<file path="src/rtl/regfile_pkg.sv">
// Shared constants and types for the register-file write-back path.
// Holds the address/data typedefs, the arbiter grant encoding and the busy-mask helper.
package regfile_pkg;

  localparam int ADDR_W   = 5;
  localparam int DATA_W   = 32;
  localparam int NUM_REGS = 2 ** ADDR_W;

  typedef logic [ADDR_W-1:0] reg_addr_t;
  typedef logic [DATA_W-1:0] reg_data_t;

  localparam reg_addr_t ZERO_REG = 5'd0;

  typedef enum logic {
    GRANT_REQ0 = 1'b0,
    GRANT_REQ1 = 1'b1
  } grant_e;

  // One-hot mask for a busy-bitmap update; register 0 never produces a bit.
  function automatic logic [NUM_REGS-1:0] addrMask(input reg_addr_t addr, input logic en);
    logic [NUM_REGS-1:0] mask;
    mask = '0;
    if (en && (addr != ZERO_REG)) begin
      mask[addr] = 1'b1;
    end
    return mask;
  endfunction

endpackage

</file>
<file path="src/rtl/regfile_wb_arbiter_if.sv">
// Bus bundle between the pipeline (master) and the write-back arbiter (slave).
// Carries both write-back requesters, the decode reservation/lookup and the regfile write port.
interface regfile_wb_arbiter_if;
  import regfile_pkg::*;

  logic      req0_valid;
  logic      req0_ready;
  reg_addr_t req0_addr;
  reg_data_t req0_data;

  logic      req1_valid;
  logic      req1_ready;
  reg_addr_t req1_addr;
  reg_data_t req1_data;

  logic      rsv_valid;
  reg_addr_t rsv_addr;

  reg_addr_t rd_addr1;
  reg_addr_t rd_addr2;
  logic      rd_busy1;
  logic      rd_busy2;

  logic      rf_w;
  reg_addr_t rf_wa;
  reg_data_t rf_wd;

  modport master (
    output req0_valid, req0_addr, req0_data,
    output req1_valid, req1_addr, req1_data,
    output rsv_valid, rsv_addr, rd_addr1, rd_addr2,
    input  req0_ready, req1_ready, rd_busy1, rd_busy2,
    input  rf_w, rf_wa, rf_wd
  );

  modport slave (
    input  req0_valid, req0_addr, req0_data,
    input  req1_valid, req1_addr, req1_data,
    input  rsv_valid, rsv_addr, rd_addr1, rd_addr2,
    output req0_ready, req1_ready, rd_busy1, rd_busy2,
    output rf_w, rf_wa, rf_wd
  );

endinterface

</file>
<file path="src/rtl/regfile_scoreboard.sv">
// Busy bitmap of register destinations reserved at decode and not yet committed.
// A reservation landing on the same edge as a commit to that register keeps it busy.
module regfile_scoreboard
  import regfile_pkg::*;
(
  input  logic      clk,
  input  logic      rst_n,
  input  logic      i_setValid,
  input  reg_addr_t i_setAddr,
  input  logic      i_clrValid,
  input  reg_addr_t i_clrAddr,
  input  reg_addr_t i_lookupAddr1,
  input  reg_addr_t i_lookupAddr2,
  output logic      o_busy1,
  output logic      o_busy2
);

  logic [NUM_REGS-1:0] r_busy;
  logic [NUM_REGS-1:0] w_setMask;
  logic [NUM_REGS-1:0] w_clrMask;
  logic [NUM_REGS-1:0] w_busyNext;

  // Set is OR'd in after the clear so a fresh reservation outranks the commit.
  assign w_setMask  = addrMask(i_setAddr, i_setValid);
  assign w_clrMask  = addrMask(i_clrAddr, i_clrValid);
  assign w_busyNext = (r_busy & ~w_clrMask) | w_setMask;

  always_ff @(posedge clk) begin
    if (!rst_n) begin
      r_busy <= '0;
    end else begin
      r_busy <= w_busyNext;
    end
  end

  assign o_busy1 = r_busy[i_lookupAddr1] & (i_lookupAddr1 != ZERO_REG);
  assign o_busy2 = r_busy[i_lookupAddr2] & (i_lookupAddr2 != ZERO_REG);

endmodule

</file>
<file path="src/rtl/regfile_wb_arbiter.sv">
// Round-robin write-back arbiter sharing the single register-file write port
// between the ALU (req0) and load (req1) paths, plus the decode hazard scoreboard.
module regfile_wb_arbiter
  import regfile_pkg::*;
(
  input  logic                clk,
  input  logic                rst_n,
  regfile_wb_arbiter_if.slave bus
);

  grant_e    r_lastGrant;
  logic      r_rfW;
  reg_addr_t r_rfWa;
  reg_data_t r_rfWd;

  logic      w_grant0;
  logic      w_grant1;
  logic      w_accept;
  reg_addr_t w_accAddr;
  reg_data_t w_accData;
  logic      w_rfW;

  // Under contention the requester that did not win last time goes next.
  always_comb begin
    w_grant0 = 1'b0;
    w_grant1 = 1'b0;
    if (rst_n) begin
      if (bus.req0_valid && bus.req1_valid) begin
        if (r_lastGrant == GRANT_REQ1) begin
          w_grant0 = 1'b1;
        end else begin
          w_grant1 = 1'b1;
        end
      end else begin
        w_grant0 = bus.req0_valid;
        w_grant1 = bus.req1_valid;
      end
    end
  end

  always_comb begin
    w_accept  = w_grant0 | w_grant1;
    w_accAddr = bus.req0_addr;
    w_accData = bus.req0_data;
    if (w_grant1) begin
      w_accAddr = bus.req1_addr;
      w_accData = bus.req1_data;
    end
  end

  // Accepted request is issued to the regfile one cycle later; register 0 writes are dropped.
  always_ff @(posedge clk) begin
    if (!rst_n) begin
      r_rfW       <= 1'b0;
      r_rfWa      <= ZERO_REG;
      r_rfWd      <= '0;
      r_lastGrant <= GRANT_REQ1;
    end else begin
      r_rfW <= w_accept && (w_accAddr != ZERO_REG);
      if (w_accept) begin
        r_rfWa      <= w_accAddr;
        r_rfWd      <= w_accData;
        r_lastGrant <= w_grant1 ? GRANT_REQ1 : GRANT_REQ0;
      end
    end
  end

  // Gating by rst_n stops a write already issued from committing during reset.
  assign w_rfW = r_rfW & rst_n;

  regfile_scoreboard u_scoreboard (
    .clk          (clk),
    .rst_n        (rst_n),
    .i_setValid   (bus.rsv_valid),
    .i_setAddr    (bus.rsv_addr),
    .i_clrValid   (w_rfW),
    .i_clrAddr    (r_rfWa),
    .i_lookupAddr1(bus.rd_addr1),
    .i_lookupAddr2(bus.rd_addr2),
    .o_busy1      (bus.rd_busy1),
    .o_busy2      (bus.rd_busy2)
  );

  assign bus.req0_ready = w_grant0;
  assign bus.req1_ready = w_grant1;
  assign bus.rf_w       = w_rfW;
  assign bus.rf_wa      = r_rfWa;
  assign bus.rf_wd      = r_rfWd;

endmodule

</file>
<file path="src/flat_wrapper.sv">
// flat-port wrapper written by rule: the top's interface ports become plain ports
module regfile_wb_arbiter_flat import regfile_pkg::*;
  (clk, rst_n, bus_req0_valid, bus_req0_addr, bus_req0_data, bus_req1_valid, bus_req1_addr, bus_req1_data, bus_rsv_valid, bus_rsv_addr, bus_rd_addr1, bus_rd_addr2, bus_req0_ready, bus_req1_ready, bus_rd_busy1, bus_rd_busy2, bus_rf_w, bus_rf_wa, bus_rf_wd);
  regfile_wb_arbiter_if bus_i ();
  input  logic clk;
  input  logic rst_n;
  input wire logic [$bits(bus_i.req0_valid)-1:0] bus_req0_valid;
  input wire logic [$bits(bus_i.req0_addr)-1:0] bus_req0_addr;
  input wire logic [$bits(bus_i.req0_data)-1:0] bus_req0_data;
  input wire logic [$bits(bus_i.req1_valid)-1:0] bus_req1_valid;
  input wire logic [$bits(bus_i.req1_addr)-1:0] bus_req1_addr;
  input wire logic [$bits(bus_i.req1_data)-1:0] bus_req1_data;
  input wire logic [$bits(bus_i.rsv_valid)-1:0] bus_rsv_valid;
  input wire logic [$bits(bus_i.rsv_addr)-1:0] bus_rsv_addr;
  input wire logic [$bits(bus_i.rd_addr1)-1:0] bus_rd_addr1;
  input wire logic [$bits(bus_i.rd_addr2)-1:0] bus_rd_addr2;
  output wire logic [$bits(bus_i.req0_ready)-1:0] bus_req0_ready;
  output wire logic [$bits(bus_i.req1_ready)-1:0] bus_req1_ready;
  output wire logic [$bits(bus_i.rd_busy1)-1:0] bus_rd_busy1;
  output wire logic [$bits(bus_i.rd_busy2)-1:0] bus_rd_busy2;
  output wire logic [$bits(bus_i.rf_w)-1:0] bus_rf_w;
  output wire logic [$bits(bus_i.rf_wa)-1:0] bus_rf_wa;
  output wire logic [$bits(bus_i.rf_wd)-1:0] bus_rf_wd;
  assign bus_i.req0_valid = bus_req0_valid;
  assign bus_i.req0_addr = bus_req0_addr;
  assign bus_i.req0_data = bus_req0_data;
  assign bus_i.req1_valid = bus_req1_valid;
  assign bus_i.req1_addr = bus_req1_addr;
  assign bus_i.req1_data = bus_req1_data;
  assign bus_i.rsv_valid = bus_rsv_valid;
  assign bus_i.rsv_addr = bus_rsv_addr;
  assign bus_i.rd_addr1 = bus_rd_addr1;
  assign bus_i.rd_addr2 = bus_rd_addr2;
  assign bus_req0_ready = bus_i.req0_ready;
  assign bus_req1_ready = bus_i.req1_ready;
  assign bus_rd_busy1 = bus_i.rd_busy1;
  assign bus_rd_busy2 = bus_i.rd_busy2;
  assign bus_rf_w = bus_i.rf_w;
  assign bus_rf_wa = bus_i.rf_wa;
  assign bus_rf_wd = bus_i.rf_wd;
  regfile_wb_arbiter u_core (.clk(clk), .rst_n(rst_n), .bus(bus_i));
endmodule
</file>
<file path="config.mk">
export PLATFORM = asap7
export DESIGN_NAME = regfile_wb_arbiter_flat
export DESIGN_NICKNAME = d
export VERILOG_FILES = /design/src/rtl/regfile_pkg.sv /design/src/rtl/regfile_wb_arbiter_if.sv /design/src/rtl/regfile_scoreboard.sv /design/src/rtl/regfile_wb_arbiter.sv /design/src/flat_wrapper.sv
export SDC_FILE = /design/constraint.sdc
export NUM_CORES = 1
export LEC_CHECK = 0
export ABC_CLOCK_PERIOD_IN_PS = 855
export BUFFER_PORTS_ARGS = -buffer_cell BUFx2_ASAP7_75t_R
export CAP_MARGIN = 20
export CORE_MARGIN = 0.75
export CORE_UTILIZATION = 50
export CORNER = WC
export CTS_CLUSTER_SIZE = 40
export DETAILED_ROUTE_END_ITERATION = 10
export GPL_TIMING_DRIVEN = 0
export PLACE_DENSITY = 0.84
export RECOVER_POWER = 25
export SETUP_SLACK_MARGIN = 50.0
export SLEW_MARGIN = 20
export SYNTH_ARGS = -nofsm -noshare
export SYNTH_HDL_FRONTEND = slang
export SYNTH_HIERARCHICAL = 1
export SYNTH_MINIMUM_KEEP_SIZE = 0
export SYNTH_SLANG_ARGS = --single-unit
</file>
<file path="constraint.sdc">
# times in ps, capacitances in fF
create_clock -name clk -period 855 [get_ports clk]
set_input_delay 256.5 -clock clk [delete_from_list [all_inputs] [get_ports clk]]
set_output_delay 256.5 -clock clk [all_outputs]
set_load 1 [all_outputs]
</file>
==> metrics.md, run 1 <==
| Metric | Value |
|---|---|
| VDD IR max | `0.00117 V` |
| Sequential cell area fraction in the yosys report | `28.6%` |
| Status | `finished clean` |
| First-pass GRT wire length | `~2.5 mm` |
| Critical-path top delay cell | `OA211x2` |
| Endpoint, Worst Hold | `u_core/u_scoreboard/r_busy[12]` |
| Syn Area/Cell | `roughly 0.12 um^2` |
| Clk buf depth | `2` |
| Max Clock Skew | `approximately 5.4 ps` |
| TritonCTS clock tree | `built` |
| Number of top-level pins | `approximately 140` |
| Clock slew at reported path FFs | `about 32 ps` |
| Final GP Congestion | `0.609` |
| Max cap viols | `0` |
| Slew @ Worst Pin | `around 130 ps` |
| Final Slew Violations | `0` |
| Initial drt markers | `roughly 130` |
| Layout cell share with drive strength beyond 1 | `between 40 and 50%` |
| Crit-path most repeated cell | `BUFx2` |
| Endpoints failing setup | `0` |
| Clock Sinks | `70` |
| Power Total | `~0.0002 W` |
| Remaining DRCs | `0` |
| #FFs+latches synth | `70` |
| Final antenna diode count | `0` |
| Post-synthesis compound-gate area fraction | `a little under a third` |
| H-Tree Depth | `3` |
| Reg2Reg Setup Slack | `452 ps` |
| RSZ-0062 raised after global routing | `false` |
| Total Nets Final | `around 850` |
| Relative slew slack | `a little under 60%` |
| Min-delay src | `u_core/u_scoreboard/r_busy[12]` |
| Netlist Area Pre-Place | `approximately 71 um^2` |
| Lkg Pwr | `about 1100 nW` |
| Vias per cell | `~6.8` |
| WP data required | `~600 ps` |
| Global Route Usage Sum | `10.8%` |
| Startpoint Class | `primary input` |
| Worst setup EP type | `output port` |
| Simple-gate share of the synthesized area | `between 20% and 30%` |
| Final Critical Period | `approximately 800 ps` |
| Setup CP Type | `in -> out` |
| Ys Warns | `34` |
| Cells along the critical path | `BUFx2, BUFx3, OA211x2, OR3x1, AND4x1, OR4x1, BUFx2` |
| Slowest cell delay on critical path | `around 56 ps` |
| Hold path depth | `2` |
| Worst r2r dst | `u_core/bus.rf_wd[20]` |
| Congestion Overflow GR | `0` |
| DRT Wirelength | `around 1.6 mm` |
| CORE AREA | `142 um^2` |
| DPL Wire Length | `1.31 mm` |
| Clock buffer count from CTS | `9` |
| Drt wl/cell | `~1.9 um` |
| Synth cell types | `27` |
| Max Freq | `1260 MHz` |
| Routed Antenna Nets | `0` |
| Critical path's top delay family | `simple AND/OR/NAND/NOR gates` |
| XOR/XNOR Fraction of Synth Area | `0%` |
| Synth area leader | `DFFHQNx1` |
| Rows | `44` |
| Largest net degree at the start of global routing | `12` |
| Hold Path Class | `reg -> reg` |
| Adder-cell share of the synthesized area | `0%` |
| Synth top area share | `between 20 and 30%` |
| # port buffers | `~130` |
| Starting Density | `between 50 and 60%` |
| Vias in the first global route | `around 5800` |
| Final Hold Fails | `0` |
| Synth area leaders | `DFFHQNx1, OA211x2, AO21x1` |
| R2R cell count | `7` |
| Cell count after synthesis | `616` |
| Crit path DAT | `roughly 540 ps` |
| Reg-to-reg startpoint | `u_core/r_lastGrant` |
| Initial DRT Pass Iterations | `4` |
| Clk Latency, worst-skew pair | `~90 ps` |
| Clk root buf | `BUFx4` |
| Power Density | `roughly 2400 nW/um^2` |
| Synthesized net count | `710` |
| Final worst-path cycle share | `around 93%` |
| Largest family of logic cells by synthesized area | `compound AO/OA/AOI/OAI gates` |
| Area Overhead vs Synth | `18.0%` |
| Setup TNS | `0 ps` |
| Critical path fanouts, max | `10` |
| Crit path buffers/inverters | `3` |
| Via Count | `5803` |
| Die Ht | `~13 um` |
| Die footprint | `about 180 um^2` |
| Die width | `13.5 um` |
worst min-delay path, stage by stage (launching register included):
cell and delay (ps):
DFFHQNx1 91, OAI22x1 18, AND2x2 28
repair_timing:
item,in CTS,in global routing
gates resized for setup,1,2
hold buffers,0,0
setup buffers,0,0
endpoints found under the setup margin,1,2
layout make-up:
cell class	instances	area, um^2
well taps	88	2.57
multi-input cells	383	38.2
fillers	750	57.5
repair buffers	128	9.33
inverters	80	3.57
clock buffers	16	2.19
flip-flops and latches	70	20.4
plain buffers	83	8.03
cells in the final DEF, fill, tap and decap left out:
| cell | n |
|---|---|
| BUFx4f | 4 |
| INVx2 | 1 |
| AOI211x1 | 1 |
| BUFx24 | 1 |
| AO221x1 | 2 |
| DFFHQNx1 | 70 |
| AND2x2 | 36 |
| AOI21x1 | 18 |
| OR4x1 | 4 |
| OAI21x1 | 15 |
| AO21x1 | 65 |
| BUFx4 | 12 |
| AND5x1 | 5 |
| OA211x2 | 94 |
| BUFx3 | 11 |
| AOI22x1 | 2 |
| INVx3 | 2 |
| OA21x2 | 14 |
| AND3x1 | 14 |
| INVx1 | 77 |
| BUFx10 | 2 |
| NOR2x1 | 11 |
| BUFx12f | 2 |
| AND4x1 | 14 |
| OR3x1 | 24 |
| OAI22x1 | 1 |
| NAND2x1 | 63 |
| BUFx2 | 177 |
| BUFx6f | 18 |
metal layers:
layer  routed length (um)  GRT usage [%]  up-vias
M7                      0              0        -
M2                    568           21.8     2974
M3                    789           23.0      374
M1                      -              -     2369
M4                    154           4.19       86
M6                      0              0        0
M5                     59           3.62        0
flip-flops by register name (all words and copies together), names as in the netlist:
register and cells:
u_core/bus.rf_wd 32, u_core/r_rfW 1, u_core/bus.rf_wa 5, u_core/u_scoreboard/r_busy 31, u_core/r_lastGrant 1
Yosys cell counts (all sizes together):
library cell  number
OAI22              1
AO221              2
INV               80
AOI21             18
AOI22              2
AOI211             1
DFFHQN            70
AO21              65
AND2              36
OR4                4
OR3               24
OA21              14
BUF               83
AND4              14
AND5               5
NOR2              11
NAND2             63
OAI21             15
OA211             94
AND3              14
worst max-delay path by stage:
| stage | from | to | cells after the start |
|---|---|---|---|
| 6_report | bus_rd_addr2[2] | bus_rd_busy2 | 7 |
| 4_1_cts | bus_rd_addr2[2] | bus_rd_busy2 | 7 |
| 3_5_place_dp | bus_rd_addr1[2] | bus_rd_busy1 | 7 |
| 3_3_place_gp | bus_rd_addr1[2] | bus_rd_busy1 | 7 |
| 2_1_floorplan | bus_rd_addr1[1] | bus_rd_busy1 | 6 |
| 5_1_grt | rst_n | bus_req1_ready | 7 |
power by group:
group          internal, W   total, W  leakage [nW]  switching [W]
logic            0.0000290  0.0000536           894      0.0000237
clock network    0.0000374  0.0000635          39.8      0.0000261
registers        0.0000808  0.0000839           189     0.00000290
stage by stage:
step	std cells	setup slack, ps	hold WS [ps]	utilization [%]	instance area, um^2
after floorplan	616	117	102	-	71.5
final	848	58.9	114	59.5	84.3
after CTS	848	52.9	113	60.4	85.6
after global placement	832	50.6	110	58.8	83.4
after detailed placement	832	50.0	111	58.8	83.4
after global routing	848	41.6	118	59.5	84.3
cells by family after synthesis:
logic type	count (synthesis)
AO/OA/AOI/OAI	212
AND/OR/NAND/NOR	171
flip-flops	70
buffers and inverters	163
Note: power is estimated with default switching activity, not from simulation.
==> run 2, diff against run 1 <==
--- a/config.mk
+++ b/config.mk
@@ -15,7 +15,6 @@
 export DETAILED_ROUTE_END_ITERATION = 10
 export GPL_TIMING_DRIVEN = 0
 export PLACE_DENSITY = 0.84
-export RECOVER_POWER = 25
 export SETUP_SLACK_MARGIN = 50.0
 export SLEW_MARGIN = 20
 export SYNTH_ARGS = -nofsm -noshare
==> run 2 against run 1 <==
  * Cell area rose by 1.6%
  * Sequential power about the same
  * Clock power hardly changed
  * Critical path depth unchanged
  * Utilization increased by 0.93 points
  * Worst hold slack gained 0.40 ps
  * Register-to-register slack better by 45 ps
  * Non-clock buffer count stayed put
  * Global-route usage unchanged
  * Combinational power increased by 4.1%
  * Via count is 0.14% higher
  * Sequential share of layout area is 0.37 points lower
  * Highest routed layer unchanged
==> metrics.md, run 2 (synthesis gave the netlist of run 1 again) <==
| Metric | Value |
|---|---|
| Clock slew at reported path FFs | `32 ps (about the same)` |
| Worst r2r dst | `u_core/bus.rf_wd[20] (unchanged)` |
| Logic gate share of total power | `27.5% (was 26.7%)` |
| Area Overhead vs Synth | `19.8% (was 18.0%)` |
| Via Count | `5811 (was 5803)` |
| Number of top-level pins | `136 (unchanged)` |
| Reg2Reg Setup Slack | `496 ps (was 452 ps)` |
| M4 routed WL | `163 um (was 154 um)` |
| Clock Sinks | `70 (unchanged)` |
| Slowest cell delay on critical path | `58 ps (was 56 ps)` |
| Critical-path top delay cell | `OR4x1 (was OA211x2)` |
| Final Slew Violations | `0 (unchanged)` |
| Power Density | `2370 nW/um^2 (was 2380 nW/um^2)` |
| Worst setup EP type | `output port (unchanged)` |
| Die Ht | `13.5 um (unchanged)` |
| WP data required | `599 ps (about the same)` |
| Clk Latency, worst-skew pair | `89 ps (about the same)` |
| Max Freq | `1260 MHz (about the same)` |
| Relative slew slack | `59.7% (was 59.5%)` |
| Slew @ Worst Pin | `129 ps (was 130 ps)` |
| Rows | `44 (unchanged)` |
| Vias in the first global route | `5831 (unchanged)` |
| Footprint of the multi-input gates | `38.3 um^2 (was 38.2 um^2)` |
| First-pass GRT wire length | `2.54 mm (unchanged)` |
| Max Clock Skew | `5.41 ps (was 5.37 ps)` |
| Startpoint Class | `primary input (unchanged)` |
| Post-CTS Setup Inserts | `0 (unchanged)` |
| Final worst-path cycle share | `93.1% (about the same)` |
| Clock network power share | `31.2% (was 31.6%)` |
| Congestion Overflow GR | `0 (unchanged)` |
| Number of instances in the placed design | `832 (unchanged)` |
| Die width | `13.5 um (unchanged)` |
| Starting Density | `50.4% (unchanged)` |
| Crit-path most repeated cell | `BUFx2 (unchanged)` |
| Min-delay src | `u_core/u_scoreboard/r_busy[12] (unchanged)` |
| Routed M2 length | `560 um (was 568 um)` |
| Routed Antenna Nets | `0 (unchanged)` |
| # port buffers | `128 (unchanged)` |
| Internal Dissipation | `0.000149 W (was 0.000147 W)` |
| Commonest non-fill, non-tap cells in the layout | `BUFx2, OA211x2, INVx1 (unchanged)` |
| Remaining DRCs | `0 (unchanged)` |
| Reg-to-reg startpoint | `u_core/r_lastGrant (unchanged)` |
| Cells along the critical path | `BUFx2, BUFx4f, OA211x2, OR3x1, AND4x1, OR4x1, BUFx2 (was BUFx2, BUFx3, OA211x2, OR3x1, AND4x1, OR4x1, BUFx2)` |
| Sw Share | `26.1% (was 26.2%)` |
| Final GP Congestion | `0.609 (unchanged)` |
| Total Nets Final | `849 (unchanged)` |
| Crit path DAT | `540 ps (about the same)` |
| VDD IR max | `0.00117 V (about the same)` |
| Hold Path Class | `reg -> reg (unchanged)` |
| H-Tree Depth | `3 (unchanged)` |
| DPL Wire Length | `1.31 mm (unchanged)` |
| Max reg flops | `32 (unchanged)` |
| Initial DRT Pass Iterations | `4 (unchanged)` |
| Final Hold Fails | `0 (unchanged)` |
| Setup TNS | `0 ps (unchanged)` |
| Sequential Power Share | `41.3% (was 41.7%)` |
| Die footprint | `181 um^2 (unchanged)` |
| Drt wl/cell | `1.85 um (about the same)` |
| Status | `finished clean (unchanged)` |
| Lkg Pwr | `1170 nW (was 1120 nW)` |
| Layout cell share with drive strength beyond 1 | `49.3% (was 49.2%)` |
| Vias per cell | `6.85 (was 6.84)` |
| Final antenna diode count | `0 (unchanged)` |
| Clk root buf | `BUFx4 (unchanged)` |
| CORE AREA | `142 um^2 (unchanged)` |
| DRT Wirelength | `1.57 mm (about the same)` |
| M3 WL | `789 um (unchanged)` |
| Largest net degree at the start of global routing | `12 (unchanged)` |
| Endpoint, Worst Hold | `u_core/u_scoreboard/r_busy[12] (unchanged)` |
| Fill cells | `729 (was 750)` |
| Endpoints failing setup | `0 (unchanged)` |
| Hold path depth | `2 (unchanged)` |
| RSZ-0062 raised after global routing | `false (unchanged)` |
| Commonest non-fill, non-tap cell in the layout | `BUFx2 (unchanged)` |
| Clk buf depth | `2 (unchanged)` |
| R2R cell count | `6 (was 7)` |
| TritonCTS clock tree | `built (unchanged)` |
| Initial drt markers | `138 (was 133)` |
| Pre-CTS setup slack | `50.0 ps (unchanged)` |
| Finished Layout Cells | `848 (unchanged)` |
| Max cap viols | `0 (unchanged)` |
| Global Route Usage Sum | `10.8% (unchanged)` |
| Setup CP Type | `in -> out (unchanged)` |
| CP Launch Point | `bus_rd_addr1[2] (was bus_rd_addr2[2])` |
| Sw Pwr | `0.0000530 W (was 0.0000527 W)` |
| Final setup margin | `58.9 ps (about the same)` |
| Clock buffer count from CTS | `9 (unchanged)` |
| Reg area | `20.4 um^2 (unchanged)` |
| Final Critical Period | `796 ps (about the same)` |
| Critical path fanouts, max | `10 (unchanged)` |
run 2: cell types whose count changed in the layout (fill, tap and decap cells not counted):
| cell | before | now |
|---|---|---|
| BUFx4 | 12 | 9 |
| BUFx12f | 2 | 3 |
| AO21x1 | 65 | 64 |
| BUFx6f | 18 | 33 |
| AO21x2 | 0 | 1 |
| BUFx3 | 11 | 14 |
| AND2x2 | 36 | 35 |
| BUFx2 | 177 | 161 |
| AND2x4 | 0 | 1 |
run 2: repair_timing:
item,CTS,global route
endpoints found under the setup margin,1,2
resized for setup,1,2
hold endpoints to repair,0,0
hold buffers,0,0
run 2: worst max path at each step:
stage	to	slack (ps)
finish	bus_rd_busy1	59
CTS	bus_rd_busy2	53
global route	bus_rd_busy1	52
detailed placement	bus_rd_busy1	50
global placement	bus_rd_busy1	51
floorplan	bus_rd_busy1	117
run 2: area by class of cell:
| cell class | count | share of cell area [%] |
|---|---|---|
| multi-input combinational | 383 | 44.7 |
| sequential | 70 | 23.8 |
| timing repair buffer | 128 | 10.9 |
| buffer | 83 | 10.8 |
| inverter | 80 | 4.17 |
| tap | 88 | 3.00 |
| clock buffer | 16 | 2.55 |
run 2: layer usage:
layer	vias up	share of wire [%]	GRT usage [%]
M2	2964	36	21.8
M6	0	0	0
M5	0	3.7	3.62
M7	-	0	0
M1	2369	-	-
M4	87	10	4.19
M3	391	50	23.0
run 2: critical path, delay by kind of cell:
kind | cells | cell delay (ps)
AND/OR/NAND/NOR | 3 | 132
buffers and inverters | 3 | 94
AO/OA/AOI/OAI | 1 | 56
run 2: power by group through the flow:
stage          Combinational (W)  Sequential, W   Clock, W
2_1_floorplan          0.0000412      0.0000863          0
3_3_place_gp           0.0000548      0.0000867          0
3_5_place_dp           0.0000555      0.0000866          0
6_report               0.0000558      0.0000839  0.0000634
4_1_cts                0.0000557      0.0000839  0.0000638
5_1_grt                0.0000583      0.0000841  0.0000660
run 2: stage by stage:
step / hold WS (ps) / util (%) / cell area (um^2) / power, W
2_1_floorplan: 102 / - / 71.5 / 0.000128
3_3_place_gp: 110 / 58.8 / 83.4 / 0.000142
3_5_place_dp: 111 / 58.8 / 83.4 / 0.000142
4_1_cts: 113 / 60.4 / 85.6 / 0.000203
5_1_grt: 118 / 60.4 / 85.6 / 0.000208
6_report: 114 / 60.4 / 85.6 / 0.000203
